$ cat src/rtl/request_encoder.sv
// AUX request frame encoder: serialises a captured request into header, length and
// payload bytes, one byte per cycle, for the AUX bit encoder.
module request_encoder (
  input  logic        clk,
  input  logic        rst_n,
  input  logic        req_vld,
  input  logic        aux_ctrl_i2c_native,
  input  logic [3:0]  req_cmd,
  input  logic [19:0] req_addr,
  input  logic [4:0]  req_len,
  input  logic [7:0]  wr_data,
  output logic        wr_data_rd,
  output logic [7:0]  bdi_aux_out,
  output logic        bdi_aux_out_vld,
  output logic        enc_i2c_native,
  output logic        enc_busy,
  output logic        enc_done
);

  typedef enum logic [2:0] {
    StIdle,
    StHdr0,
    StHdr1,
    StHdr2,
    StLen,
    StData,
    StDone
  } state_e;

  localparam logic [4:0] MaxLen = 5'd16;

  state_e      state_q, state_d;
  logic [3:0]  cmd_q, cmd_d;
  logic [19:0] addr_q, addr_d;
  logic [4:0]  eff_len_q, eff_len_d;
  logic        i2c_q, i2c_d;
  logic        addr_only_q, addr_only_d;
  logic        is_read_q, is_read_d;
  logic [4:0]  cnt_q, cnt_d;
  logic [7:0]  out_q, out_d;
  logic        vld_q, vld_d;
  logic        rd_q, rd_d;
  logic        i2c_out_q, i2c_out_d;
  logic        busy_q, busy_d;
  logic        done_q, done_d;

  logic [4:0]  req_eff_len;
  logic        req_is_read;
  logic        req_addr_only;
  logic [4:0]  cnt_inc;
  logic [7:0]  len_byte;

  // Native zero-length requests still carry one byte; I2C zero-length is address-only.
  always_comb begin
    req_eff_len = req_len;
    if (req_len > MaxLen) begin
      req_eff_len = MaxLen;
    end else if ((req_len == 5'd0) && !aux_ctrl_i2c_native) begin
      req_eff_len = 5'd1;
    end
    req_is_read   = aux_ctrl_i2c_native ? (req_cmd[1:0] != 2'b00) : (req_cmd == 4'b1001);
    req_addr_only = aux_ctrl_i2c_native && (req_len == 5'd0);
  end

  assign cnt_inc  = cnt_q + 5'd1;
  assign len_byte = {3'b000, eff_len_q - 5'd1};

  always_comb begin
    state_d     = state_q;
    cmd_d       = cmd_q;
    addr_d      = addr_q;
    eff_len_d   = eff_len_q;
    i2c_d       = i2c_q;
    addr_only_d = addr_only_q;
    is_read_d   = is_read_q;
    cnt_d       = cnt_q;
    out_d       = 8'h00;
    vld_d       = 1'b0;
    rd_d        = 1'b0;
    i2c_out_d   = 1'b0;
    busy_d      = 1'b0;
    done_d      = 1'b0;

    unique case (state_q)
      StIdle: begin
        if (req_vld) begin
          cmd_d       = req_cmd;
          addr_d      = req_addr;
          eff_len_d   = req_eff_len;
          i2c_d       = aux_ctrl_i2c_native;
          addr_only_d = req_addr_only;
          is_read_d   = req_is_read;
          cnt_d       = 5'd0;
          out_d       = aux_ctrl_i2c_native ? {req_cmd, 4'b0000} : {req_cmd, req_addr[19:16]};
          vld_d       = 1'b1;
          i2c_out_d   = aux_ctrl_i2c_native;
          busy_d      = 1'b1;
          state_d     = StHdr0;
        end
      end

      StHdr0: begin
        out_d     = i2c_q ? 8'h00 : addr_q[15:8];
        vld_d     = 1'b1;
        i2c_out_d = i2c_q;
        busy_d    = 1'b1;
        state_d   = StHdr1;
      end

      StHdr1: begin
        out_d     = i2c_q ? {1'b0, addr_q[6:0]} : addr_q[7:0];
        vld_d     = 1'b1;
        i2c_out_d = i2c_q;
        busy_d    = 1'b1;
        state_d   = StHdr2;
      end

      StHdr2: begin
        busy_d = 1'b1;
        if (addr_only_q) begin
          done_d  = 1'b1;
          state_d = StDone;
        end else begin
          out_d     = len_byte;
          vld_d     = 1'b1;
          i2c_out_d = i2c_q;
          // Pop the first payload byte while LEN is on the bus so data follows contiguously.
          rd_d      = !is_read_q;
          state_d   = StLen;
        end
      end

      StLen: begin
        busy_d = 1'b1;
        if (is_read_q) begin
          done_d  = 1'b1;
          state_d = StDone;
        end else begin
          out_d     = wr_data;
          vld_d     = 1'b1;
          i2c_out_d = i2c_q;
          cnt_d     = 5'd1;
          rd_d      = (eff_len_q > 5'd1);
          state_d   = StData;
        end
      end

      StData: begin
        busy_d = 1'b1;
        if (cnt_q >= eff_len_q) begin
          done_d  = 1'b1;
          state_d = StDone;
        end else begin
          out_d     = wr_data;
          vld_d     = 1'b1;
          i2c_out_d = i2c_q;
          cnt_d     = cnt_inc;
          rd_d      = (cnt_inc < eff_len_q);
          state_d   = StData;
        end
      end

      StDone: begin
        state_d = StIdle;
      end

      default: begin
        state_d = StIdle;
      end
    endcase
  end

  always_ff @(posedge clk) begin
    if (!rst_n) begin
      state_q     <= StIdle;
      cmd_q       <= 4'h0;
      addr_q      <= 20'h00000;
      eff_len_q   <= 5'd0;
      i2c_q       <= 1'b0;
      addr_only_q <= 1'b0;
      is_read_q   <= 1'b0;
      cnt_q       <= 5'd0;
      out_q       <= 8'h00;
      vld_q       <= 1'b0;
      rd_q        <= 1'b0;
      i2c_out_q   <= 1'b0;
      busy_q      <= 1'b0;
      done_q      <= 1'b0;
    end else begin
      state_q     <= state_d;
      cmd_q       <= cmd_d;
      addr_q      <= addr_d;
      eff_len_q   <= eff_len_d;
      i2c_q       <= i2c_d;
      addr_only_q <= addr_only_d;
      is_read_q   <= is_read_d;
      cnt_q       <= cnt_d;
      out_q       <= out_d;
      vld_q       <= vld_d;
      rd_q        <= rd_d;
      i2c_out_q   <= i2c_out_d;
      busy_q      <= busy_d;
      done_q      <= done_d;
    end
  end

  assign wr_data_rd      = rd_q;
  assign bdi_aux_out     = out_q;
  assign bdi_aux_out_vld = vld_q;
  assign enc_i2c_native  = i2c_out_q;
  assign enc_busy        = busy_q;
  assign enc_done        = done_q;

endmodule

$ cat config.mk
export PLATFORM = asap7
export DESIGN_NAME = request_encoder
export DESIGN_NICKNAME = d
export VERILOG_FILES = /design/src/rtl/request_encoder.sv
export SDC_FILE = /design/constraint.sdc
export NUM_CORES = 1
export LEC_CHECK = 0
export BUFFER_PORTS_ARGS = -buffer_cell BUFx2_ASAP7_75t_R
export CORE_UTILIZATION = 40
export CORNER = BC
export DETAILED_ROUTE_END_ITERATION = 6
export GPL_ROUTABILITY_DRIVEN = 0
export PLACE_DENSITY_LB_ADDON = 0.12
export REMOVE_ABC_BUFFERS = 1
export SKIP_LAST_GASP = 1
export SLEW_MARGIN = 5
export SYNTH_ARGS = -nofsm -noshare
export SYNTH_HDL_FRONTEND = slang
export SYNTH_SLANG_ARGS = --single-unit
$ cat constraint.sdc
# times in ps, capacitances in fF
create_clock -name clk -period 410 [get_ports clk]
set_clock_uncertainty 20 [all_clocks]
set_input_delay 61.5 -clock clk [delete_from_list [all_inputs] [get_ports clk]]
set_output_delay 61.5 -clock clk [all_outputs]
set_load 1 [all_outputs]
# == Word level (Yosys, flattened, before mapping) ==
# Index checks and enable logic that the tools add are counted.
# classes
reduce_logical,12
shift,0
muxes,39
bitwise_logic,0
n_div,0
addsub,2
order_cmp,4
n_eq_ne,9
mul,0
# op_table
op,count
8-bit case mux with 6 select lines,1
8-bit two-way mux,5
5-bit two-way mux,6
3-bit case mux with 6 select lines,1
1-bit two-way mux,15
5-bit case mux with 3 select lines,1
1-bit case mux with 5 select lines,2
"3-bit by 2-bit equality test with 1-bit output, second input constant",2
"3-bit equality test, second input constant",2
2-bit two-way mux,3
"2-bit != test, second input constant",3
1-bit case mux with 3 select lines,2
"5-bit by 1-bit adder with 5-bit output, second input constant",1
5-bit >= comparator,1
"5-bit by 1-bit greater-than comparator with 1-bit output, second input constant",1
"5-bit greater-than comparator, second input constant",1
5-bit logical NOT,1
5-bit less-than comparator,1
5-bit OR reduction,1
"5-bit by 1-bit subtractor with 5-bit output, second input constant",1
"4-bit equality test, second input constant",1
4-bit two-way mux,1
4-bit AND reduction,1
"3-bit by 1-bit equality test with 1-bit output, second input constant",1
other kinds (9),11
# totals
elab_cells,79
latch_bits,0
in_bits,41
register_bits,45
mem_count,0
out_inout_bits,13
romBits,0
ramBits,0

# == Longest topological paths before layout ==
# Gate-level depths: netlist of the first run.
# depth
depth_word,4
mapped_depth,7
mapped_depth_nobuf,6

# == Least setup slack after synthesis of the first run ==
# OpenSTA, ideal clock, no wires.
# synth_timing
kind,register to register
start,register eff_len_q[3]
end,register cnt_q[3]
required_time_ps,375.0
n_path_buf,0
path_stages_with_launch,7
arrival_ps,176.8
period_less_slack_ps,211.8
slack_ps,198.2
setup_time_ps,15.0
path_cell_list,DFFHQNx1 INVx1 AO211x2 AND3x4 AO21x2 AND5x1 AO21x2
# synth_between
elab_chain_cells,3
# synth_rtl
element,line_no,text
start: declaration,35,"logic [4:0] eff_len_q, eff_len_d;"
start signal: assignment,193,eff_len_q <= eff_len_d;
5-bit >= comparator,150,if (cnt_q >= eff_len_q) begin
2-bit != test (no line),--,
4-bit AND reduction (no line),--,
end signal: assignment,197,cnt_q <= cnt_d;
end: declaration,39,"logic [4:0] cnt_q, cnt_d;"
# Every way passes these cells.
# A chain may end at the register's enable or synchronous reset.

# == Worst setup path after layout of the first run ==
# layout_timing
start,register state_q[0]
end,register out_q[2] (netlist: bdi_aux_out[2])
# layout_between
elab_chain_cells,2
elab_cells_between_ends,7
classes_between,eq/ne (5); mux (1); reduce/logical (1)
# layout_rtl
element,line_no,text
start: declaration,32,"state_e state_q, state_d;"
start signal: assignment,175,state_q <= StIdle;
start signal: assignment,190,state_q <= state_d;
"3-bit equality test, or another cell as far along",84,unique case (state_q)
8-bit case mux with 6 select lines *,84,
end signal: assignment,198,out_q <= out_d;
end: declaration,40,"logic [7:0] out_q, out_d;"
# Every way passes the cells marked *; elsewhere a longest branch is shown, timed or not.

==> metrics, run 1 <==
run status=finished, final reports clean; Yosys cell types=38; most frequent cell after synthesis=DFFHQNx1; Die Area=between 100 and 150 µm²; Die Ht=between 10 and 15 µm; IO Count=between 50 and 60; Final Hold Viols=0; main combinational cell family by area after synthesis=compound AO/OA/AOI/OAI gates; RSZ-0062 raised after global routing=no; Primary FF master, synth=DFFHQNx1; Vias=between 2000 and 3000; design area=40.8 µm²; DP Area=40.1 µm²; Routed M3 length=roughly 300 µm; Worst path top cell family by delay=simple AND/OR/NAND/NOR gates; Crit Path Class=flop to flop; #FFs+latches synth=between 40 and 50; CTS sink count=45; hold buffers post-CTS=0; GR Util M3=0.118; Crit path depth=5; Rows=34; Required @ worst endpoint=around 420 ps; Setup crit end=bdi_aux_out[2]; crit-path max cell delay=approximately 73 ps; Hold Crit Class=primary input to flop; Final Cycle Share=0.679; crit start category=flop; Final ANT Viol Nets=0; Final #Nets=364; peak supply drop=just over 2 mV; RR Startpoint=state_q[0]; Worst Setup Slack, final=~130 ps; CTS root buf=BUFx2; WP data arrival=~300 ps; number of remaining DRC errors=0; Crit-path slowest cell=AND3x1; Pwr Density=roughly 11000 mW/mm²; Reg clk slew, reported paths=between 30 and 40 ps; Detailed Route Iter0 Violations=74; Die W=between 10 and 15 µm; post-synth top area share=0.368; Slew Limit Fails=0; Slew HR=0.534; Inserted Clock Buffers=5; Syn Inst Count=between 200 and 300; layer with the highest usage=M2; synth cell count leaders=45 x DFFHQNx1, 41 x INVx1, 23 x OA211x2, 17 x OA21x2, 16 x NAND2x1; Clock Latency Late Sink=roughly 42 ps; # H-tree levels=2; synth top area cells=DFFHQNx1 37%, OA211x2 7.5%, INVx1 5.0%; share of cells above drive strength 1=0.469; first-pass GRT wire length=roughly 1.2 mm; deepest clock path buffer count=2; area share of fa/ha/maj cells after synthesis=0.00368; post-CTS setup buffer count=0; R2R setup slack=approximately 130 ps; max-cap viol count=0; largest net degree at the start of global routing=36; total track usage=0.0674; core footprint=about 86 µm²; Port Buffers=between 50 and 60; Post-Syn Area=35.7 µm²; R2R depth=5; 1st-pass router iterations=3; simple-gate share of the synthesized area=0.227; Post-Syn Area per Cell=0.128 µm²; worst-margin pin slew=149 ps; Crit. End Element=flop; final setup vio count=0; Routed WL=between 700 and 800 µm; cell count after placement=384; Worst path most repeated cell=AND2x2; crit path launch=state_q[0]; M4 Usage GRT=0.0255; vias in the first global route=around 2400; XOR/XNOR share of the synthesized area=0.0225; wire per inst=around 1.8 µm; total congestion overflow=0; non-filler cells, final=between 300 and 400; grt M2 use=0.161; DPL Wire Length=~540 µm; CTS tree=done; Crit Reg-Reg Endpoint=bdi_aux_out[2]; sequential area share after synthesis=0.368; wl on M2=329 µm; Starting Density=0.414; number of antenna diodes=0; fmax=3590 MHz; post-synthesis compound-gate area fraction=0.285; pre-CTS setup slack=132 ps; post-route minimum period=279 ps; Post-CTS Resized=0; setup total negative slack=0 ps; YS warnings=1; async set or reset register ratio after synthesis=0; M4 WL=~53 µm; largest area contributor in the netlist=DFFHQNx1; worst path cell trace=AND2x2 > AND3x1 > AND2x2 > AO222x2 > AO22x1; Buf/Inv on CP=0; Final Power=roughly 430 µW; Via density=around 6.6; static leakage=around 26 nW; CP max FO=28; Area Overhead vs Synth=14.2%
[metrics by stage]
| step | util | hold WS [ps] |
|---|---|---|
| 6_report | 0.473 | 9.77 |
| 5_1_grt | 0.473 | 6.69 |
| 4_1_cts | 0.473 | 8.64 |
| 3_5_place_dp | 0.465 | 23.0 |
| 3_3_place_gp | 0.465 | 23.4 |
| 2_1_floorplan | - | 20.9 |
[routing by layer]
metal,vias to the layer above,part of all wire
M7,-,0
M6,0,0
M5,0,0.046
M4,35,0.074
M2,1359,0.46
M3,132,0.42
M1,1057,-
[cell usage in the layout (no fill, tap or decap), types with 2 or more instances in the layout]
| cell type | instances |
|---|---|
| BUFx2 | 58 |
| DFFHQNx1 | 45 |
| INVx1 | 41 |
| OA211x2 | 23 |
| OA21x2 | 17 |
| NAND2x1 | 16 |
| AND2x2 | 15 |
| NOR2x1 | 13 |
| AND3x1 | 11 |
| OR2x2 | 11 |
| AO21x1 | 11 |
| AO22x1 | 8 |
| OR3x1 | 7 |
| AO222x2 | 5 |
| XNOR2x2 | 5 |
| AND4x1 | 4 |
| OAI22x1 | 4 |
| AO21x2 | 3 |
| AOI211x1 | 3 |
| AO32x1 | 3 |
| OA22x2 | 2 |
| AND3x4 | 2 |
| NAND3x1 | 2 |
[worst register-to-register path, stage delays in order (launching register included)]
cell,delay (ps)
DFFHQNx1,68
AND2x2,28
AND3x1,73
AND2x2,45
AO222x2,22
AO22x1,16
[where the power goes]
part,leakage (nW),internal (mW),switching (mW)
clock,0.484,0.0274,0.0613
sequential,7.31,0.196,0.0167
combinational,17.7,0.0688,0.0606
total,25.5,0.292,0.139
[registers in the layout (all words and copies together), names as in the netlist]
signal	count
addr_q	16
bdi_aux_out	8
cnt_q	5
eff_len_q	5
state_q	3
addr_only_q	1
bdi_aux_out_vld	1
enc_busy	1
enc_done	1
enc_i2c_native	1
i2c_q	1
is_read_q	1
wr_data_rd	1
[cells by family (layout without fill, tap and decap cells)]
family,count (synthesis),count (layout)
xor+xnor,5,5
flops,45,45
compound gates,84,84
simple gates,86,86
fa+ha+maj,1,1
buf+inv,58,103
[how the worst min path moves through the flow]
| stage | start | end | depth (start not counted) |
|---|---|---|---|
| 5_1_grt | wr_data[3] | bdi_aux_out[3] | 2 |
| 2_1_floorplan | i2c_q | i2c_q | 1 |
| 3_5_place_dp | i2c_q | i2c_q | 1 |
| 6_report | wr_data[3] | bdi_aux_out[3] | 2 |
| 3_3_place_gp | i2c_q | i2c_q | 1 |
| 4_1_cts | wr_data[6] | bdi_aux_out[6] | 2 |
[final cells by class]
type | instances | area, µm²
Clock buffer | 6 | 0.481
Multi-Input combinational cell | 176 | 19.2
Sequential cell | 45 | 13.1
Inverter | 42 | 1.88
Tap cell | 68 | 1.98
Clock inverter | 2 | 0.219
Fill cell | 447 | 45.5
Timing Repair Buffer | 53 | 3.86
(Power assumes the default switching activity.)
==> inputs of run 2 (changes only) <==
- clock period: 410 -> 275 ps (I/O delays scaled with it)
==> run 2 against run 1 <==
Flip-flop and latch count did not move. Clock power rose by 51%. Total power rose by 52%. Critical path depth fell by 1. Register-to-register slack got worse by 78 ps. Routed wire length fell by 1.5%. Largest cell class unchanged.
==> metrics, run 2 (synthesis results as in run 1) <==
run status=finished, final reports clean (unchanged); Worst path top cell family by delay=simple AND/OR/NAND/NOR gates (unchanged); IO Count=54 (unchanged); fmax=4510 MHz (was 3590 MHz); RR Startpoint=state_q[2] (was state_q[0]); DPL Wire Length=541 µm (was 544 µm); Final ANT Viol Nets=0 (unchanged); # H-tree levels=2 (unchanged); Routed WL=706 µm (was 717 µm); Inserted Clock Buffers=5 (unchanged); Detailed Route Iter0 Violations=94 (was 74); Die W=11.4 µm (unchanged); CP max FO=26 (was 28); worst path cell trace=INVx1 > OR4x2 > OR2x2 > OA211x2 (was AND2x2 > AND3x1 > AND2x2 > AO222x2 > AO22x1); Internal Power=445 µW (was 292 µW); Final #Nets=389 (was 364); 1st-pass router iterations=3 (unchanged); Post-CTS Resized=0 (unchanged); Reg clk slew, reported paths=35 ps (was 34 ps); design area=42.7 µm² (was 40.8 µm²); final setup vio count=0 (unchanged); total congestion overflow=0 (unchanged); vias in the first global route=2495 (was 2430); wire per inst=1.69 µm (was 1.83 µm); max-cap viol count=0 (unchanged); deepest clock path buffer count=2 (unchanged); Final Cycle Share=0.806 (was 0.679); Buf/Inv on CP=1 (was 0); commonest non-fill, non-tap cells in the layout=78 x BUFx2, 45 x DFFHQNx1, 41 x INVx1 (was 58 x BUFx2, 45 x DFFHQNx1, 41 x INVx1); part of the power in registers=0.475 (was 0.494); peak supply drop=3.54 mV (was 2.08 mV); Area Overhead vs Synth=19.5% (was 14.2%); static leakage=26.9 nW (was 25.5 nW); Comb pwr share=0.321 (was 0.300); Crit Path Class=flop to flop (unchanged); Clk pwr share=0.204 (was 0.206); crit start category=flop (unchanged); RSZ-0062 raised after global routing=no (unchanged); commonest non-fill, non-tap cell in the layout=BUFx2 (unchanged); setup total negative slack=0 ps (unchanged); number of remaining DRC errors=0 (unchanged); worst-margin pin slew=83.5 ps (was 149 ps); Crit-path slowest cell=OR4x2 (was AND3x1); WP data arrival=243 ps (was 293 ps); R2R setup slack=53 ps (was 131 ps); share of cells above drive strength 1=0.507 (was 0.469); CTS tree=done (unchanged); Crit. End Element=flop (unchanged); Vias=2614 (was 2583); hold wc startpoint=wr_data[6] (was wr_data[3]); Die Ht=11.4 µm (unchanged); Sw Share=0.321 (about the same); core footprint=86.3 µm² (unchanged); first-pass GRT wire length=1.16 mm (was 1.15 mm); Psw=210 µW (was 139 µW); Starting Density=0.414 (unchanged); Slew HR=0.739 (was 0.534); Top reg by flops=addr_q (unchanged); Crit Reg-Reg Endpoint=addr_q[14] (was bdi_aux_out[2]); Worst Hold Path Cells=3 (was 2); Die Area=131 µm² (unchanged); post-route minimum period=222 ps (was 279 ps); DP Area=40.5 µm² (was 40.1 µm²); Rows=34 (unchanged); Pwr Density=15400 mW/mm² (was 10600 mW/mm²); number of antenna diodes=0 (unchanged); R2R depth=4 (was 5); fillers=450 (was 447); Min-Delay Endpoint=bdi_aux_out[6] (was bdi_aux_out[3]); total track usage=0.0671 (was 0.0674); largest net degree at the start of global routing=36 (unchanged); number of flip-flops in the largest register=16 (unchanged); Clock Latency Late Sink=43 ps (was 42 ps); Via density=6.27 (was 6.59); Hold Crit Class=primary input to flop (unchanged); crit-path max cell delay=64 ps (was 73 ps); Slew Limit Fails=0 (unchanged); Final Hold Viols=0 (unchanged); CTS sink count=45 (unchanged); Required @ worst endpoint=297 ps (was 424 ps); Port Buffers=53 (unchanged); CTS root buf=BUFx2 (unchanged)
[run 2: changes by cell type in the layout (fill, tap and decap cells not counted), sizes merged]
cell,before,now
BUF,59,84
[run 2: how the worst max path moves through the flow]
stage                            start        endpoint  slack (ps)  cells past startpoint
after floorplan             state_q[0]  bdi_aux_out[4]          21                      6
after global placement      state_q[2]       addr_q[1]          55                      4
after detailed placement    state_q[2]      addr_q[13]          53                      4
after CTS                 eff_len_q[3]        cnt_q[3]          54                      6
after global routing      eff_len_q[3]        cnt_q[3]          49                      6
final                       state_q[2]      addr_q[14]          53                      4
[run 2: worst min-delay path: stages]
cell	delay [ps]
BUFx2	10
BUFx2	12
AO22x1	15
[run 2: power by group through the flow]
stage / Combinational [mW] / Sequential, mW / Clock, mW
4_1_cts: 0.209 / 0.311 / 0.136
5_1_grt: 0.220 / 0.313 / 0.142
3_3_place_gp: 0.204 / 0.321 / 0
2_1_floorplan: 0.151 / 0.324 / 0
3_5_place_dp: 0.204 / 0.321 / 0
6_report: 0.210 / 0.311 / 0.134
[run 2: repair_timing]
| item | 4_1_cts | 5_1_grt |
|---|---|---|
| hold endpoints to repair | 14 | 6 |
| hold buffers | 14 | 6 |
| setup buffers | 0 | 0 |
[run 2: per-layer routing]
metal	share of wire	track usage	wire length [µm]
M2	0.45	0.161	315
M3	0.45	0.124	319
M6	0	0	0
M4	0.064	0.0204	45
M7	0	0	0
M5	0.037	0.0233	26
[run 2: cell type report]
cell class	count	area (µm²)	share of cell area
sequential	45	13.1	0.308
multi-input combinational	176	19.2	0.450
clock inverter	2	0.219	0.00513
timing repair buffer	78	5.76	0.135
tap	68	1.98	0.0465
clock buffer	6	0.481	0.0113
inverter	42	1.88	0.0441
[run 2: metrics by stage]
| step | setup slack, ps | std cells | utilization | power [mW] | hold WS [ps] |
|---|---|---|---|---|---|
| floorplan | 20.7 | 263 | - | 0.475 | 20.9 |
| CTS | 54.1 | 411 | 0.490 | 0.656 | 0.371 |
| detailed placement | 53.0 | 389 | 0.470 | 0.525 | 23.8 |
| global placement | 54.9 | 389 | 0.470 | 0.525 | 23.9 |
| global route | 49.2 | 417 | 0.495 | 0.675 | 0.0497 |
| finish | 53.4 | 417 | 0.495 | 0.655 | 1.05 |
==> inputs of run 3 (changes only) <==
- ABC_AREA: unset -> 1
- clock period: 275 -> 210 ps (I/O delays scaled with it)
==> run 3 against run 2 <==
Worst hold slack improved by 2.1 ps. Final cell count rose by 31%. Flip-flop and latch count did not move. Die area rose by 11%. Maximum frequency rose by 9.4%. Area after synthesis rose by 13%. Largest cell class unchanged. Combinational power rose by 91%. Register-to-register slack got worse by 46 ps. Sequential share of layout area fell by 5.7 points. Critical path type unchanged. Core utilization rose by 4.6 points.
==> metrics, run 3 <==
Post-Syn Area=40.3 µm² (was 35.7 µm²); Seq. cell area=13.2 µm² (was 13.1 µm²); Via density=5.85 (was 6.27); CTS sink count=45 (unchanged); #FFs+latches synth=45 (unchanged); Area Overhead vs Synth=30.3% (was 19.5%); Sw Share=0.362 (was 0.321); Rows=36 (was 34); Worst path top cell family by delay=flip-flops (was simple AND/OR/NAND/NOR gates); commonest non-fill, non-tap cells in the layout=120 x BUFx2, 53 x INVx1, 42 x DFFHQNx1 (was 78 x BUFx2, 45 x DFFHQNx1, 41 x INVx1); largest net degree at the start of global routing=27 (was 36); crit start category=flop (unchanged); DPL Wire Length=679 µm (was 541 µm); post-synth top area share=0.326 (was 0.368); Top reg by flops=addr_q (unchanged); Vias=3188 (was 2614); wire per inst=1.62 µm (was 1.69 µm); part of the power in registers=0.422 (was 0.475); Crit Path Class=flop to flop (unchanged); number of antenna diodes=0 (unchanged); Port Buffers=53 (unchanged); Final Power=972 µW (was 655 µW); Hold Crit Class=primary input to flop (unchanged); largest area contributor in the netlist=DFFHQNx1 (unchanged); Post-Syn Area per Cell=0.120 µm² (was 0.128 µm²); static leakage=33.6 nW (was 26.9 nW); Crit. End Element=flop (unchanged); Required @ worst endpoint=221 ps (was 297 ps); Starting Density=0.415 (was 0.414); Psw=352 µW (was 210 µW); Final ANT Viol Nets=0 (unchanged); Buf/Inv on CP=2 (was 1); most frequent cell after synthesis=INVx1 (was DFFHQNx1); vias in the first global route=3036 (was 2495); Primary FF master, synth=DFFHQNx1 (unchanged); IO Count=54 (unchanged); run status=finished, final reports clean (unchanged); hold slack=3.10 ps (was 1.05 ps); Crit-path slowest cell=DFFHQNx2 (was OR4x2); worst path cell trace=INVx4 > AND3x2 > BUFx3 > OAI21x1 > AOI21x1 > NAND2x1 > AOI21x1 (was INVx1 > OR4x2 > OR2x2 > OA211x2); core footprint=97.1 µm² (was 86.3 µm²); RSZ-0062 raised after global routing=no (unchanged); Pwr Density=18500 mW/mm² (was 15400 mW/mm²); WP data arrival=214 ps (was 243 ps); multi-input logic area=22.6 µm² (was 19.2 µm²); Die W=12.0 µm (was 11.4 µm); synth cell count leaders=54 x INVx1, 45 x DFFHQNx1, 39 x OA21x2, 34 x NAND2x1, 27 x AOI21x1 (was 45 x DFFHQNx1, 41 x INVx1, 23 x OA211x2, 17 x OA21x2, 16 x NAND2x1); Reg clk slew, reported paths=33 ps (was 35 ps); fillers=538 (was 450); crit-path max cell delay=57 ps (was 64 ps); Clk pwr share=0.164 (was 0.204); Crit path depth=7 (was 4); final setup vio count=0 (unchanged); # H-tree levels=2 (unchanged); number of flip-flops in the largest register=16 (unchanged); worst-margin pin slew=93.0 ps (was 83.5 ps); commonest non-fill, non-tap cell in the layout=BUFx2 (unchanged); CTS tree=done (unchanged); Detailed Route Iter0 Violations=19 (was 94); Internal Power=619 µW (was 445 µW); Final Cycle Share=0.964 (was 0.806); R2R depth=7 (was 4); Clock Latency Late Sink=42 ps (was 43 ps); max-cap viol count=0 (unchanged); share of cells above drive strength 1=0.482 (was 0.507); sequential area share after synthesis=0.326 (was 0.368); Worst Hold Path Cells=4 (was 3); Worst path most repeated cell=AOI21x1; Comb pwr share=0.413 (was 0.321); Syn Inst Count=336 (was 279); post-route minimum period=203 ps (was 222 ps); Routed WL=885 µm (was 706 µm); deepest clock path buffer count=2 (unchanged); CTS root buf=BUFx2 (unchanged); Yosys cell types=32 (was 38); first-pass GRT wire length=1.42 mm (was 1.16 mm); Final #Nets=513 (was 389); synth top area cells=DFFHQNx1 33%, OA21x2 9.9%, AOI21x1 7.8% (was DFFHQNx1 37%, OA211x2 7.5%, INVx1 5.0%); async set or reset register ratio after synthesis=0 (unchanged); Final Hold Viols=0 (unchanged); Die Area=145 µm² (was 131 µm²); Die Ht=12.0 µm (was 11.4 µm); Slew HR=0.709 (was 0.739); number of remaining DRC errors=0 (unchanged); Inserted Clock Buffers=5 (unchanged); peak supply drop=5.14 mV (was 3.54 mV); total track usage=0.0749 (was 0.0671); Slew Limit Fails=0 (unchanged); YS warnings=1 (unchanged); fmax=4940 MHz (was 4510 MHz); CP max FO=7 (was 26); 1st-pass router iterations=3 (unchanged); total congestion overflow=0 (unchanged)
==> run 3: changes by cell type in the layout (fill, tap and decap cells not counted), moves of 12 or more <==
cell	change
BUFx3	+25
NAND2x1	+18
OA211x2	-18
AOI21x1	+27
OA21x2	+22
INVx1	+12
BUFx2	+42
OAI21x1	+18
==> run 3: cells by family (layout without fill, tap and decap cells) <==
group                  after synthesis  count (layout)  synth area share
XOR/XNOR                             4               4            0.0159
flip-flops                          45              45             0.326
buffers and inverters               78             215             0.115
AO/OA/AOI/OAI                      114             114             0.319
AND/OR/NAND/NOR                     95              95             0.224
==> run 3: path summary, 6_finish.rpt <==
kind	from	end	slack [ps]
min reg2reg	addr_q[4]	addr_q[4]	27
max	state_q[2]	cnt_q[2]	7
max reg2reg	state_q[2]	cnt_q[2]	7
min	req_addr[14]	addr_q[14]	3
==> run 3: stage by stage <==
step | TNS, ps | cells | utilization | setup WS (ps) | area (µm²)
after global placement | 0 | 473 | 0.485 | 3.92 | 47.1
after floorplan | -464 | 319 | - | -29.0 | 38.5
after CTS | 0 | 533 | 0.530 | 0.0229 | 51.5
after detailed placement | 0 | 473 | 0.485 | 1.87 | 47.1
after global routing | 0 | 545 | 0.541 | 1.50 | 52.5
final | 0 | 545 | 0.541 | 7.47 | 52.5
==> run 3: final cells by class <==
class | instances | area share
multi-input cells | 213 | 0.429
flip-flops and latches | 45 | 0.251
repair buffers | 146 | 0.214
inverters | 61 | 0.0544
well taps | 72 | 0.0400
clock buffers | 6 | 0.00833
clock inverters | 2 | 0.00333
==> run 3: tightest hold or removal path, delay by kind of cell <==
kind	cells	cell delay [ps]
buf+inv	2	22
compound gates	2	26
==> run 3: power groups by stage <==
stage	Sequential, mW	Clock (mW)	Combinational, mW
2_1_floorplan	0.429	0	0.269
3_3_place_gp	0.423	0	0.373
3_5_place_dp	0.423	0	0.373
4_1_cts	0.411	0.165	0.396
5_1_grt	0.413	0.172	0.419
6_report	0.410	0.160	0.401
==> run 3: what timing repair did <==
item                       4_1_cts  5_1_grt
setup endpoints to repair        2       12
pin swaps                        0        2
hold endpoints to repair        27        9
setup buffers                    0        3
gates resized for setup          1        4
hold buffers                    52        9
==> run 3: layer usage <==
layer	vias up	routed length, µm	GRT usage
M7	-	0	0
M6	0	0	0
M3	142	422	0.147
M1	1367	-	-
M5	0	30	0.0230
M2	1651	370	0.173
M4	28	61	0.0220
